--- src/rtl/rf_param.sv ---
// rtl/rf_param.sv - parametrised register file: 2 read ports, 1 write port,
// top entry is a synchronised read-only switch input register.
module rf_param #(
  parameter int WIDTH  = 8,
  parameter int DEPTH  = 4,
  parameter int ADDR_W = 2,
  parameter int BYPASS = 1
) (
  input  logic              clk,
  input  logic              rst,
  input  logic              we,
  input  logic [ADDR_W-1:0] waddr,
  input  logic [WIDTH-1:0]  wdata,
  input  logic [ADDR_W-1:0] raddr_a,
  output logic [WIDTH-1:0]  rdata_a,
  input  logic [ADDR_W-1:0] raddr_b,
  output logic [WIDTH-1:0]  rdata_b,
  input  logic [WIDTH-1:0]  sw_in,
  output logic              sw_changed,
  output logic              wr_err
);

  if (DEPTH < 2 || (DEPTH & (DEPTH - 1)) != 0 || ADDR_W != $clog2(DEPTH)) begin : g_param_check
    $error("rf_param: DEPTH must be a power of 2 >= 2 and ADDR_W must equal log2(DEPTH)");
  end

  localparam logic [ADDR_W-1:0] SW_ADDR = ADDR_W'(DEPTH - 1);

  logic [WIDTH-1:0] regs_q [DEPTH];
  logic [WIDTH-1:0] regs_d [DEPTH];
  logic [WIDTH-1:0] sync1_q, sync2_q;
  logic             sw_changed_q, sw_changed_d;
  logic             wr_err_q, wr_err_d;
  logic             wr_ok;

  // The switch entry can never be written; its only source is the synchroniser.
  assign wr_ok = we && (waddr != SW_ADDR);

  always_comb begin
    regs_d = regs_q;
    if (wr_ok) begin
      regs_d[waddr] = wdata;
    end
    regs_d[SW_ADDR] = sync2_q;
    sw_changed_d    = (sync2_q != regs_q[SW_ADDR]);
    wr_err_d        = we && (waddr == SW_ADDR);
  end

  always_ff @(posedge clk or posedge rst) begin
    if (rst) begin
      for (int i = 0; i < DEPTH; i++) begin
        regs_q[i] <= '0;
      end
      sync1_q      <= '0;
      sync2_q      <= '0;
      sw_changed_q <= 1'b0;
      wr_err_q     <= 1'b0;
    end else begin
      regs_q       <= regs_d;
      sync1_q      <= sw_in;
      sync2_q      <= sync1_q;
      sw_changed_q <= sw_changed_d;
      wr_err_q     <= wr_err_d;
    end
  end

  // Bypass is qualified by wr_ok, so the switch entry is never forwarded.
  always_comb begin
    rdata_a = regs_q[raddr_a];
    if (BYPASS != 0 && wr_ok && raddr_a == waddr) begin
      rdata_a = wdata;
    end
  end

  always_comb begin
    rdata_b = regs_q[raddr_b];
    if (BYPASS != 0 && wr_ok && raddr_b == waddr) begin
      rdata_b = wdata;
    end
  end

  assign sw_changed = sw_changed_q;
  assign wr_err     = wr_err_q;

endmodule

--- config.mk ---
export PLATFORM = ihp-sg13g2
export DESIGN_NAME = rf_param
export DESIGN_NICKNAME = d
export VERILOG_FILES = /design/src/rtl/rf_param.sv
export SDC_FILE = /design/constraint.sdc
export NUM_CORES = 1
export LEC_CHECK = 0
export BUFFER_PORTS_ARGS = -buffer_cell sg13g2_buf_2
export CAP_MARGIN = 40
export CELL_PAD_IN_SITES_DETAIL_PLACEMENT = 0
export CELL_PAD_IN_SITES_GLOBAL_PLACEMENT = 1
export CORE_MARGIN = 35
export CORE_UTILIZATION = 25
export DETAILED_ROUTE_END_ITERATION = 8
export PLACE_DENSITY_LB_ADDON = 0.15
export SETUP_SLACK_MARGIN = 0.2
export SYNTH_ARGS = -nofsm -noshare
export SYNTH_HDL_FRONTEND = slang
export SYNTH_SLANG_ARGS = --single-unit
--- constraint.sdc ---
create_clock -name clk -period 1.5 [get_ports clk]
set_clock_uncertainty 0.05 [all_clocks]
set_input_delay 0.225 -clock clk [delete_from_list [all_inputs] [get_ports clk]]
set_output_delay 0.225 -clock clk [all_outputs]
set_load 0.1 [all_outputs]
==> PnR_summary.wiki, run 1 <==
{| class="wikitable"
! Metric !! Value
|-
| R2R Path Start || regs_q[2]$_DFF_PP0_
|-
| Reg area || 2450 um^2
|-
| Share of the yosys chip area belonging to registers || 0.575
|-
| Number of unique standard cell types used by synthesis || 16
|-
| Kind of launch point of the worst setup path || primary input
|-
| Die outline width || 201 um
|-
| Initial antenna violation count || 0
|-
| WHS Endpoint || wr_err$_DFF_PP0_
|-
| Placed insts || 196
|-
| Total overflow reported by the global router || 0
|-
| Area added between synthesis and finish || 36.4%
|-
| CTS buffer count || 9
|-
| Maximum number of pins on one net before global-route repair || 9
|-
| Max-slew violation count || 0
|-
| Area of the multi-input gates || 1690 um^2
|-
| Final setup violation count || 0
|-
| Element type at the critical path end || primary output
|-
| CTS tree || done
|-
| Number of register bits inferred by synthesis || 50
|-
| DRC violation count after routing || 0
|-
| Level count of the clock H-tree || 3
|-
| Hold crit path type || in -> reg
|-
| Cell type contributing the most total cell area after synthesis || dfrbpq_1
|-
| Maximum ir drop on the vdd rail || 3.20 mV
|-
| Total Nets Final || 251
|-
| Global-route wire length before repair || 13300 um
|-
| Power per unit of standard cell area || 629 nW/um^2
|-
| First-pass DRT Iterations || 4
|-
| Routed length on Metal4 || 53 um
|-
| Reg2reg end || sw_changed$_DFF_PP0_
|-
| Cell Count, Final, Fillers Out || 230
|-
| Final RePlAce weighted congestion || 0.512
|-
| GRT Total Usage || 0.0319
|-
| Number of design-rule violations left by the first detailed-router iteration || 41
|-
| Mean instance size in the synthesized netlist || 30.0 um^2
|-
| Pre-CTS setup slack || 0.0571 ns
|-
| Cell at the root of the clock tree || buf_4
|-
| Layout cell share with drive strength beyond 1 || 0.383
|-
| Warning count from the yosys run || 1
|-
| Post-layout utilization of the core || 0.358
|-
| Beginning of the worst hold path || waddr[1]
|-
| Filler Cells Inserted || 992
|-
| Setup repair after global routing missed its margin || true
|-
| Diode insertion count for antenna repair || 0
|-
| Crit Path Category || in -> out
|-
| Reported max-cap violation count || 0
|-
| Clock period minus worst slack || 1.32 ns
|-
| Depth of the most critical reg-to-reg path || 3
|-
| Number of placement rows || 33
|-
| Post-CTS clock slew at the launch and capture registers of the worst setup and hold paths || 0.05 ns
|-
| Leading register cell type out of synthesis || dfrbpq_1
|-
| DIE HEIGHT || 201 um
|-
| Buffers added on ports || 42
|-
| Skew-Pair Late Insertion Delay || 0.24 ns
|-
| Number of failing hold endpoints at the final stage || 0
|-
| Estimated wirelength of the detail-placed design || 7130 um
|-
| TNS Setup || 0 ns
|-
| Vias in the first global route || 1634
|-
| Post-synth top area share || 0.575
|-
| Longest Clk Path Bufs || 2
|-
| Area enclosed by the die boundary || 40200 um^2
|-
| Required time worst endpoint || 1.22 ns
|-
| Leading cell types by total area after synthesis || dfrbpq_1 (57%), mux2_1 (17%), mux4_1 (14%)
|-
| Status || finished, final reports clean
|-
| Most frequent cells after synthesis || dfrbpq_1 (50), mux2_1 (40), mux4_1 (16)
|-
| Total Power Consumption || 3650 uW
|-
| CP max FO || 5
|-
| Syn Nets || 167
|-
| Max Clk Rate || 0.757 GHz
|-
| Wire length on Metal3 || 4220 um
|-
| Most instantiated library cell after synthesis || dfrbpq_1
|-
| Mapped Area || 4260 um^2
|-
| Total length of routed wires || 9270 um
|-
| Leakage || 0.707 uW
|-
| Critical Path AT || 1.05 ns
|-
| Vias per cell || 6.21
|-
| Worst Tran Pin Value || 0.261 ns
|-
| Max transition margin || 0.896
|-
| Setup slack of the worst register-to-register path || 0.63 ns
|-
| Number of cells traversed by the worst hold path || 2
|-
| Minimum setup slack in the final design || 0.178 ns
|-
| Starting Density || 0.263
|-
| Number of max-fanout violations in the final report || 0
|-
| Number of top-level pins || 43
|-
| Final Cycle Share || 0.881
|-
| Cell count after synthesis || 142
|-
| Sum of routed wire segments on Metal2 || 5000 um
|-
| Number of tap instances || 0
|-
| Remaining antenna violation count || 0
|-
| Vias post-DR || 1428
|-
| Per-cell routed wire length || 40.3 um
|-
| # clock sinks || 50
|-
| Core area || 16200 um^2
|}
[cell type report]
cell class	count	area share
Inverter	5	0.00500
Clock buffer	9	0.0225
Sequential cell	50	0.421
Timing Repair Buffer	80	0.255
Multi-Input combinational cell	80	0.290
Clock inverter	6	0.00562
[sequential cells by signal (all words and copies together), names as in the netlist]
register	cells
regs_q	32
sync1_q	8
sync2_q	8
sw_changed	1
wr_err	1
[critical path, cell delays in order]
cell     delay (ns)
buf_16         0.05
xor2_1         0.13
nor3_2         0.05
o21ai_1        0.12
buf_4          0.15
mux2_2         0.21
buf_16         0.10
[how the worst max path moves through the flow]
stage / endpoint / start / depth (start not counted)
floorplan: rdata_a[0] / raddr_a[1] / 6
global placement: rdata_b[4] / waddr[1] / 7
CTS: rdata_b[4] / waddr[1] / 7
global route: rdata_b[1] / waddr[1] / 7
finish: rdata_b[0] / waddr[1] / 7
detailed placement: rdata_b[4] / waddr[1] / 7
[cells in the final DEF, fill, tap and decap left out]
cell type and count:
inv_2 1, nand2_1 1, mux4_1 16, and3_1 1, buf_1 17, inv_1 10, mux2_1 24, nor3_2 5
dfrbpq_1 50, nand2b_2 1, buf_2 30, buf_8 1, o21ai_1 2, xor2_1 10, mux2_2 16, buf_16 19
nor4_1 2, buf_4 14, or2_2 1, dlygate4sd3_1 8, nor3_1 1
[per-stage QoR]
step	instance area [um^2]	hold slack (ns)
after floorplan	4290	0.134
after global placement	5280	0.134
after global routing	5810	0.0586
after CTS	5670	0.00297
final	5810	0.0965
after detailed placement	5280	0.134
[power by group]
part	switching [uW]	internal (uW)	total, uW
clock	302	233	536
combinational	515	592	1110
sequential	67.2	1940	2010
total	884	2770	3650
[routing by layer]
metal / share of wire / global-route usage
Metal5: 0 / 0
Metal4: 0.0057 / 0
Metal3: 0.46 / 0.0541
Metal2: 0.54 / 0.0755
[cell families (layout without fill, tap and decap cells)]
family          count (synthesis)  after routing  synth area share
xor+xnor                       10             10            0.0341
flops                          50             50             0.575
compound gates                  2              2           0.00426
buf+inv                        12            100            0.0434
simple gates                   12             12            0.0302
mux                            56             56             0.313
[timing repair]
item / CTS / global route
setup endpoints to repair: 16 / 24
pin swaps: 5 / 4
hold buffers: 0 / 8
endpoints found under the hold margin: 0 / 8
setup buffers: 11 / 0
resized for setup: 15 / 3
gates cloned: 0 / 0
No activity file was read; power rests on OpenSTA's default activity.
==> run 2, diff against run 1 <==
--- a/config.mk
+++ b/config.mk
@@ -11,6 +11,7 @@
 export CELL_PAD_IN_SITES_GLOBAL_PLACEMENT = 1
 export CORE_MARGIN = 35
 export CORE_UTILIZATION = 25
+export CTS_CLUSTER_SIZE = 7
 export DETAILED_ROUTE_END_ITERATION = 8
 export PLACE_DENSITY_LB_ADDON = 0.15
 export SETUP_SLACK_MARGIN = 0.2
==> constraint.sdc (replaced) <==
create_clock -name clk -period 1.6 [get_ports clk]
set_clock_uncertainty 0.05 [all_clocks]
set_input_delay 0.24 -clock clk [delete_from_list [all_inputs] [get_ports clk]]
set_output_delay 0.24 -clock clk [all_outputs]
set_load 0.1 [all_outputs]
==> PnR_summary.wiki, run 2 (same netlist as run 1, synthesis figures left out) <==
{| class="wikitable"
! Metric !! Value
|-
| Status || finished, final reports clean
|-
| DIE HEIGHT || 201 um
|-
| Top reg by flops || regs_q
|-
| Regs by FF count || regs_q (32), sync1_q (8), sync2_q (8)
|-
| First-pass DRT Iterations || 4
|-
| Total Nets Final || 232
|-
| Post-layout utilization of the core || 0.341
|-
| Area of all placed cells without fillers || 5540 um^2
|-
| Flip-flop count of the largest register, all copies and words added || 32
|-
| Dominant cell type by count on the critical path || buf_2
|-
| Number of tap instances || 0
|-
| Power per unit of standard cell area || 615 nW/um^2
|-
| Total overflow reported by the global router || 0
|-
| Per-cell routed wire length || 43.4 um
|-
| CP max FO || 4
|-
| Element type at the critical path end || primary output
|-
| Total length of routed wires || 9160 um
|-
| Level count of the clock H-tree || 3
|-
| TNS Setup || 0 ns
|-
| Final RePlAce weighted congestion || 0.523
|-
| Most common library cell in the layout ignoring fill and taps || dfrbpq_1
|-
| Maximum number of pins on one net before global-route repair || 9
|-
| Buffers added on ports || 42
|-
| Required time worst endpoint || 1.31 ns
|-
| Slowest library cell on the worst path || mux2_2
|-
| Number of failing hold endpoints at the final stage || 0
|-
| Vias per cell || 6.55
|-
| Hold bufs inserted after CTS || 0
|-
| Delay contributed by the slowest stage of the critical path || 0.22 ns
|-
| DRC violation count after routing || 0
|-
| Die outline width || 201 um
|-
| Vias in the first global route || 1627
|-
| Max-slew violation count || 0
|-
| Worst Tran Pin Value || 0.302 ns
|-
| CTS buffer count || 9
|-
| Setup repair after global routing missed its margin || true
|-
| Post-CTS setup repair buffer count || 0
|-
| Max transition margin || 0.879
|-
| # clock sinks || 50
|-
| Cell breakdown of the critical path || buf_2 -> xor2_1 -> nor3_1 -> o21ai_1 -> buf_2 -> mux2_2 -> buf_16
|-
| Global-route wire length before repair || 13400 um
|-
| Leakage || 0.719 uW
|-
| Estimated wirelength of the detail-placed design || 7100 um
|-
| Number of design-rule violations left by the first detailed-router iteration || 21
|-
| Core area || 16200 um^2
|-
| Remaining antenna violation count || 0
|-
| Post-CTS clock slew at the launch and capture registers of the worst setup and hold paths || 0.05 ns
|-
| Kind of launch point of the worst setup path || primary input
|-
| Cell at the root of the clock tree || buf_4
|-
| Area enclosed by the die boundary || 40200 um^2
|-
| Layout cell share with drive strength beyond 1 || 0.403
|-
| GRT Total Usage || 0.0320
|-
| Pre-CTS setup slack || 0.0928 ns
|-
| Longest Clk Path Bufs || 2
|-
| Clock period minus worst slack || 1.39 ns
|-
| Diode insertion count for antenna repair || 0
|-
| Commonest cells after routing, fill and taps aside || dfrbpq_1 (50), buf_2 (35), mux2_1 (25)
|-
| Final Cycle Share || 0.867
|-
| Placed instance area || 5220 um^2
|-
| CTS tree || done
|-
| Hold crit path type || in -> reg
|-
| Number of placement rows || 33
|-
| Final setup violation count || 0
|-
| Minimum setup slack in the final design || 0.213 ns
|-
| Crit Path Category || in -> out
|-
| Cell Count, Final, Fillers Out || 211
|-
| Number of top-level pins || 43
|-
| Starting Density || 0.263
|-
| Placed insts || 196
|-
| Max Clk Rate || 0.721 GHz
|-
| Vias post-DR || 1382
|-
| Number of max-fanout violations in the final report || 0
|-
| Skew-Pair Late Insertion Delay || 0.24 ns
|-
| Reported max-cap violation count || 0
|-
| Maximum ir drop on the vdd rail || 2.32 mV
|-
| Area added between synthesis and finish || 29.9%
|-
| Initial antenna violation count || 0
|-
| Critical Path AT || 1.10 ns
|}
run 2: changes by cell type in the layout (fill, tap and decap cells not counted):
cell	change
nor3_1	+1
buf_2	+5
mux2_1	+1
inv_2	-1
nor3_2	-1
dlygate4sd3_1	-8
buf_4	-3
mux2_2	-1
buf_1	-12
inv_1	+1
or2_1	+1
or2_2	-1
buf_16	-1
run 2: final cells by class:
cell class	count	area, um^2
flip-flops and latches	50	2450
clock buffers	9	131
multi-input cells	80	1670
fillers	1012	10700
repair buffers	61	1220
clock inverters	6	32.7
inverters	5	27.2
run 2: final timing paths:
path | startpoint | endpoint | slack, ns | cells past startpoint
worst max-delay path | raddr_a[1] | rdata_a[3] | 0.21 | 7
worst min-delay path | sw_in[5] | sync1_q[5]$_DFF_PP0_ | 0.03 | 1
worst max register to register | regs_q[0]$_DFF_PP0_ | sw_changed$_DFF_PP0_ | 0.71 | 3
worst min register to register | sync1_q[2]$_DFF_PP0_ | sync2_q[2]$_DFF_PP0_ | 0.15 | 0
max in group asynchronous | rst | regs_q[3]$_DFF_PP0_ | 0.85 | 4
min in group asynchronous | rst | sync2_q[1]$_DFF_PP0_ | 0.27 | 2
run 2: worst max-delay path, delay by kind of cell:
family                    cells  cell delay, ns
buffers and inverters         3            0.34
xor gates and xnor gates      1            0.11
muxes                         1            0.22
AOI/OAI and AO/OA             1            0.13
and+or+nand+nor               1            0.05
run 2: through the flow:
step	hold WS, ns	total power [uW]
after floorplan	0.134	2430
after global placement	0.135	2890
after detailed placement	0.134	2900
after CTS	0.0193	3420
after global routing	0.000294	3520
final	0.0295	3410
run 2: layer usage:
metal / up-vias / routed length (um) / GRT usage
Metal1: 718 / - / -
Metal2: 656 / 4690 / 0.0739
Metal3: 8 / 4410 / 0.0558
Metal4: 0 / 58 / 0
Metal5: - / 0 / 0
run 2: timing repair:
action,in CTS,in global routing
setup endpoints to repair,16,16
gates resized for setup,17,15
pin swaps,3,5
run 2: where the power goes:
group | total (uW) | switching (uW) | internal, uW
registers | 1890 | 64.8 | 1820
clock network | 507 | 287 | 219
logic | 1010 | 478 | 534
total | 3410 | 830 | 2570
==> run 3, diff against run 2 <==
--- a/config.mk
+++ b/config.mk
@@ -10,7 +10,7 @@
 export CELL_PAD_IN_SITES_DETAIL_PLACEMENT = 0
 export CELL_PAD_IN_SITES_GLOBAL_PLACEMENT = 1
 export CORE_MARGIN = 35
-export CORE_UTILIZATION = 25
+export CORE_UTILIZATION = 50
 export CTS_CLUSTER_SIZE = 7
 export DETAILED_ROUTE_END_ITERATION = 8
 export PLACE_DENSITY_LB_ADDON = 0.15
==> PnR_summary.wiki, run 3 (same netlist as run 1, synthesis figures left out) <==
{| class="wikitable"
! Metric !! Value
|-
| Number of tap instances || 0
|-
| Estimated wirelength of the detail-placed design || 6460 um
|-
| CTS tree || done
|-
| Portion of total power attributed to sequential cells || 0.559
|-
| Placed instance area || 5210 um^2
|-
| Vias post-DR || 1381
|-
| Vias in the first global route || 1546
|-
| Setup slack of the worst register-to-register path || 0.84 ns
|-
| Post-layout utilization of the core || 0.696
|-
| Clock period minus worst slack || 1.37 ns
|-
| Crit Path Category || in -> out
|-
| Filler Cells Inserted || 324
|-
| Initial antenna violation count || 0
|-
| Final setup violation count || 0
|-
| Status || finished, final reports clean
|-
| Slowest library cell on the worst path || mux2_2
|-
| Beginning of the worst hold path || sw_in[5]
|-
| Total internal power || 2580 uW
|-
| R2R Path Start || regs_q[2]$_DFF_PP0_
|-
| WHS Endpoint || sync1_q[5]$_DFF_PP0_
|-
| Kind of launch point of the worst setup path || primary input
|-
| Cell breakdown of the critical path || buf_16 -> xor2_1 -> nor3_1 -> o21ai_1 -> buf_4 -> mux2_2 -> buf_16
|-
| Core area || 8010 um^2
|-
| Depth of the most critical reg-to-reg path || 3
|-
| Number of max-fanout violations in the final report || 0
|-
| Reported max-cap violation count || 0
|-
| Number of placement rows || 23
|-
| Area added between synthesis and finish || 30.9%
|-
| Top reg by flops || regs_q
|-
| Reg2reg end || sw_changed$_DFF_PP0_
|-
| Gate power share || 0.299
|-
| Leakage || 0.210 uW
|-
| Net switching power || 803 uW
|-
| GRT Total Usage || 0.0417
|-
| Longest Clk Path Bufs || 2
|-
| Worst hold slack || 0.0470 ns
|-
| Flip-flop count of the largest register, all copies and words added || 32
|-
| Setup repair after global routing missed its margin || true
|-
| DIE HEIGHT || 162 um
|-
| Dominant cell type by count on the critical path || buf_16
|-
| Number of failing hold endpoints at the final stage || 0
|-
| DRC violation count after routing || 0
|-
| Worst Tran Pin Value || 0.325 ns
|-
| Most common library cell in the layout ignoring fill and taps || dfrbpq_1
|-
| Vias per cell || 6.39
|-
| Total length of routed wires || 8080 um
|-
| Power per unit of standard cell area || 606 nW/um^2
|-
| CP max FO || 5
|-
| Buffers added on ports || 42
|-
| TNS Setup || 0 ns
|-
| Net switching share of the total power || 0.237
|-
| Remaining antenna violation count || 0
|-
| Final Cycle Share || 0.857
|-
| Starting Density || 0.532
|-
| Level count of the clock H-tree || 3
|-
| Final RePlAce weighted congestion || 0.547
|-
| Delay contributed by the slowest stage of the critical path || 0.22 ns
|-
| First-pass DRT Iterations || 4
|-
| Number of top-level pins || 43
|-
| Part of the power in the clock network || 0.143
|-
| Global-route wire length before repair || 11800 um
|-
| Number of design-rule violations left by the first detailed-router iteration || 48
|-
| Maximum ir drop on the vdd rail || 5.09 mV
|-
| Regs by FF count || regs_q (32), sync1_q (8), sync2_q (8)
|-
| Per-cell routed wire length || 37.4 um
|-
| Die outline width || 162 um
|-
| Number of cells traversed by the worst hold path || 1
|-
| Diode insertion count for antenna repair || 0
|-
| Critical Path AT || 1.08 ns
|-
| Area enclosed by the die boundary || 26300 um^2
|-
| Total Nets Final || 237
|-
| # clock sinks || 50
|-
| Layout cell share with drive strength beyond 1 || 0.361
|-
| Max Clk Rate || 0.729 GHz
|-
| Max transition margin || 0.870
|-
| Commonest cells after routing, fill and taps aside || dfrbpq_1 (50), buf_2 (28), mux2_1 (24)
|-
| Area of all placed cells without fillers || 5580 um^2
|-
| CTS buffer count || 9
|-
| Element type at the critical path end || primary output
|-
| Post-CTS clock slew at the launch and capture registers of the worst setup and hold paths || 0.05 ns
|-
| Max-slew violation count || 0
|-
| Cell at the root of the clock tree || buf_4
|-
| Hold crit path type || in -> reg
|-
| Skew-Pair Late Insertion Delay || 0.23 ns
|-
| Total overflow reported by the global router || 0
|-
| Maximum number of pins on one net before global-route repair || 9
|-
| Required time worst endpoint || 1.31 ns
|}
## run 3: routing by layer
metal,global-route usage,wire [um],up-vias
Metal1,-,-,732
Metal2,0.0996,4400,639
Metal3,0.0700,3650,10
Metal4,0,30,0
Metal5,0,0,-
## run 3: worst max-delay path, delay by kind of cell
family | cells | cell delay [ns]
xor+xnor | 1 | 0.09
mux | 1 | 0.22
buf+inv | 3 | 0.32
simple gates | 1 | 0.05
compound gates | 1 | 0.15
## run 3: what timing repair did
action / in CTS / in global routing
gates resized for setup: 19 / 15
setup endpoints to repair: 16 / 16
hold buffers: 0 / 0
pin swaps: 1 / 6
setup buffers: 0 / 4
## run 3: power groups by stage
| stage | clock network [uW] | logic (uW) | registers [uW] |
|---|---|---|---|
| floorplan | 0 | 544 | 1890 |
| global placement | 0 | 973 | 1900 |
| detailed placement | 0 | 982 | 1910 |
| CTS | 496 | 1000 | 1890 |
| global route | 537 | 1040 | 1900 |
| finish | 483 | 1010 | 1890 |
## run 3: cell type report
cell class / count / area (um^2) / area share
clock buffers: 9 / 131 / 0.0234
clock inverters: 6 / 32.7 / 0.00585
inverters: 5 / 27.2 / 0.00488
multi-input cells: 80 / 1660 / 0.298
flip-flops and latches: 50 / 2450 / 0.439
repair buffers: 66 / 1280 / 0.229
## run 3: worst max-delay path by stage
stage                     cells after the start  slack [ns]  startpoint             endpoint
final                                         7        0.23    waddr[1]           rdata_b[0]
after global routing                          7        0.18    waddr[1]           rdata_b[0]
after CTS                                     7        0.18    waddr[1]           rdata_a[0]
after detailed placement                      7        0.14    waddr[1]           rdata_a[0]
after global placement                        7        0.17    waddr[1]           rdata_a[6]
after floorplan                               1        0.23         rst  regs_q[0]$_DFF_PP0_
## run 3: through the flow
step / power (uW) / setup WS (ns) / cells
2_1_floorplan: 2430 / 0.228 / 142
3_3_place_gp: 2870 / 0.165 / 197
3_5_place_dp: 2890 / 0.142 / 197
4_1_cts: 3390 / 0.183 / 212
5_1_grt: 3480 / 0.176 / 216
6_report: 3380 / 0.229 / 216
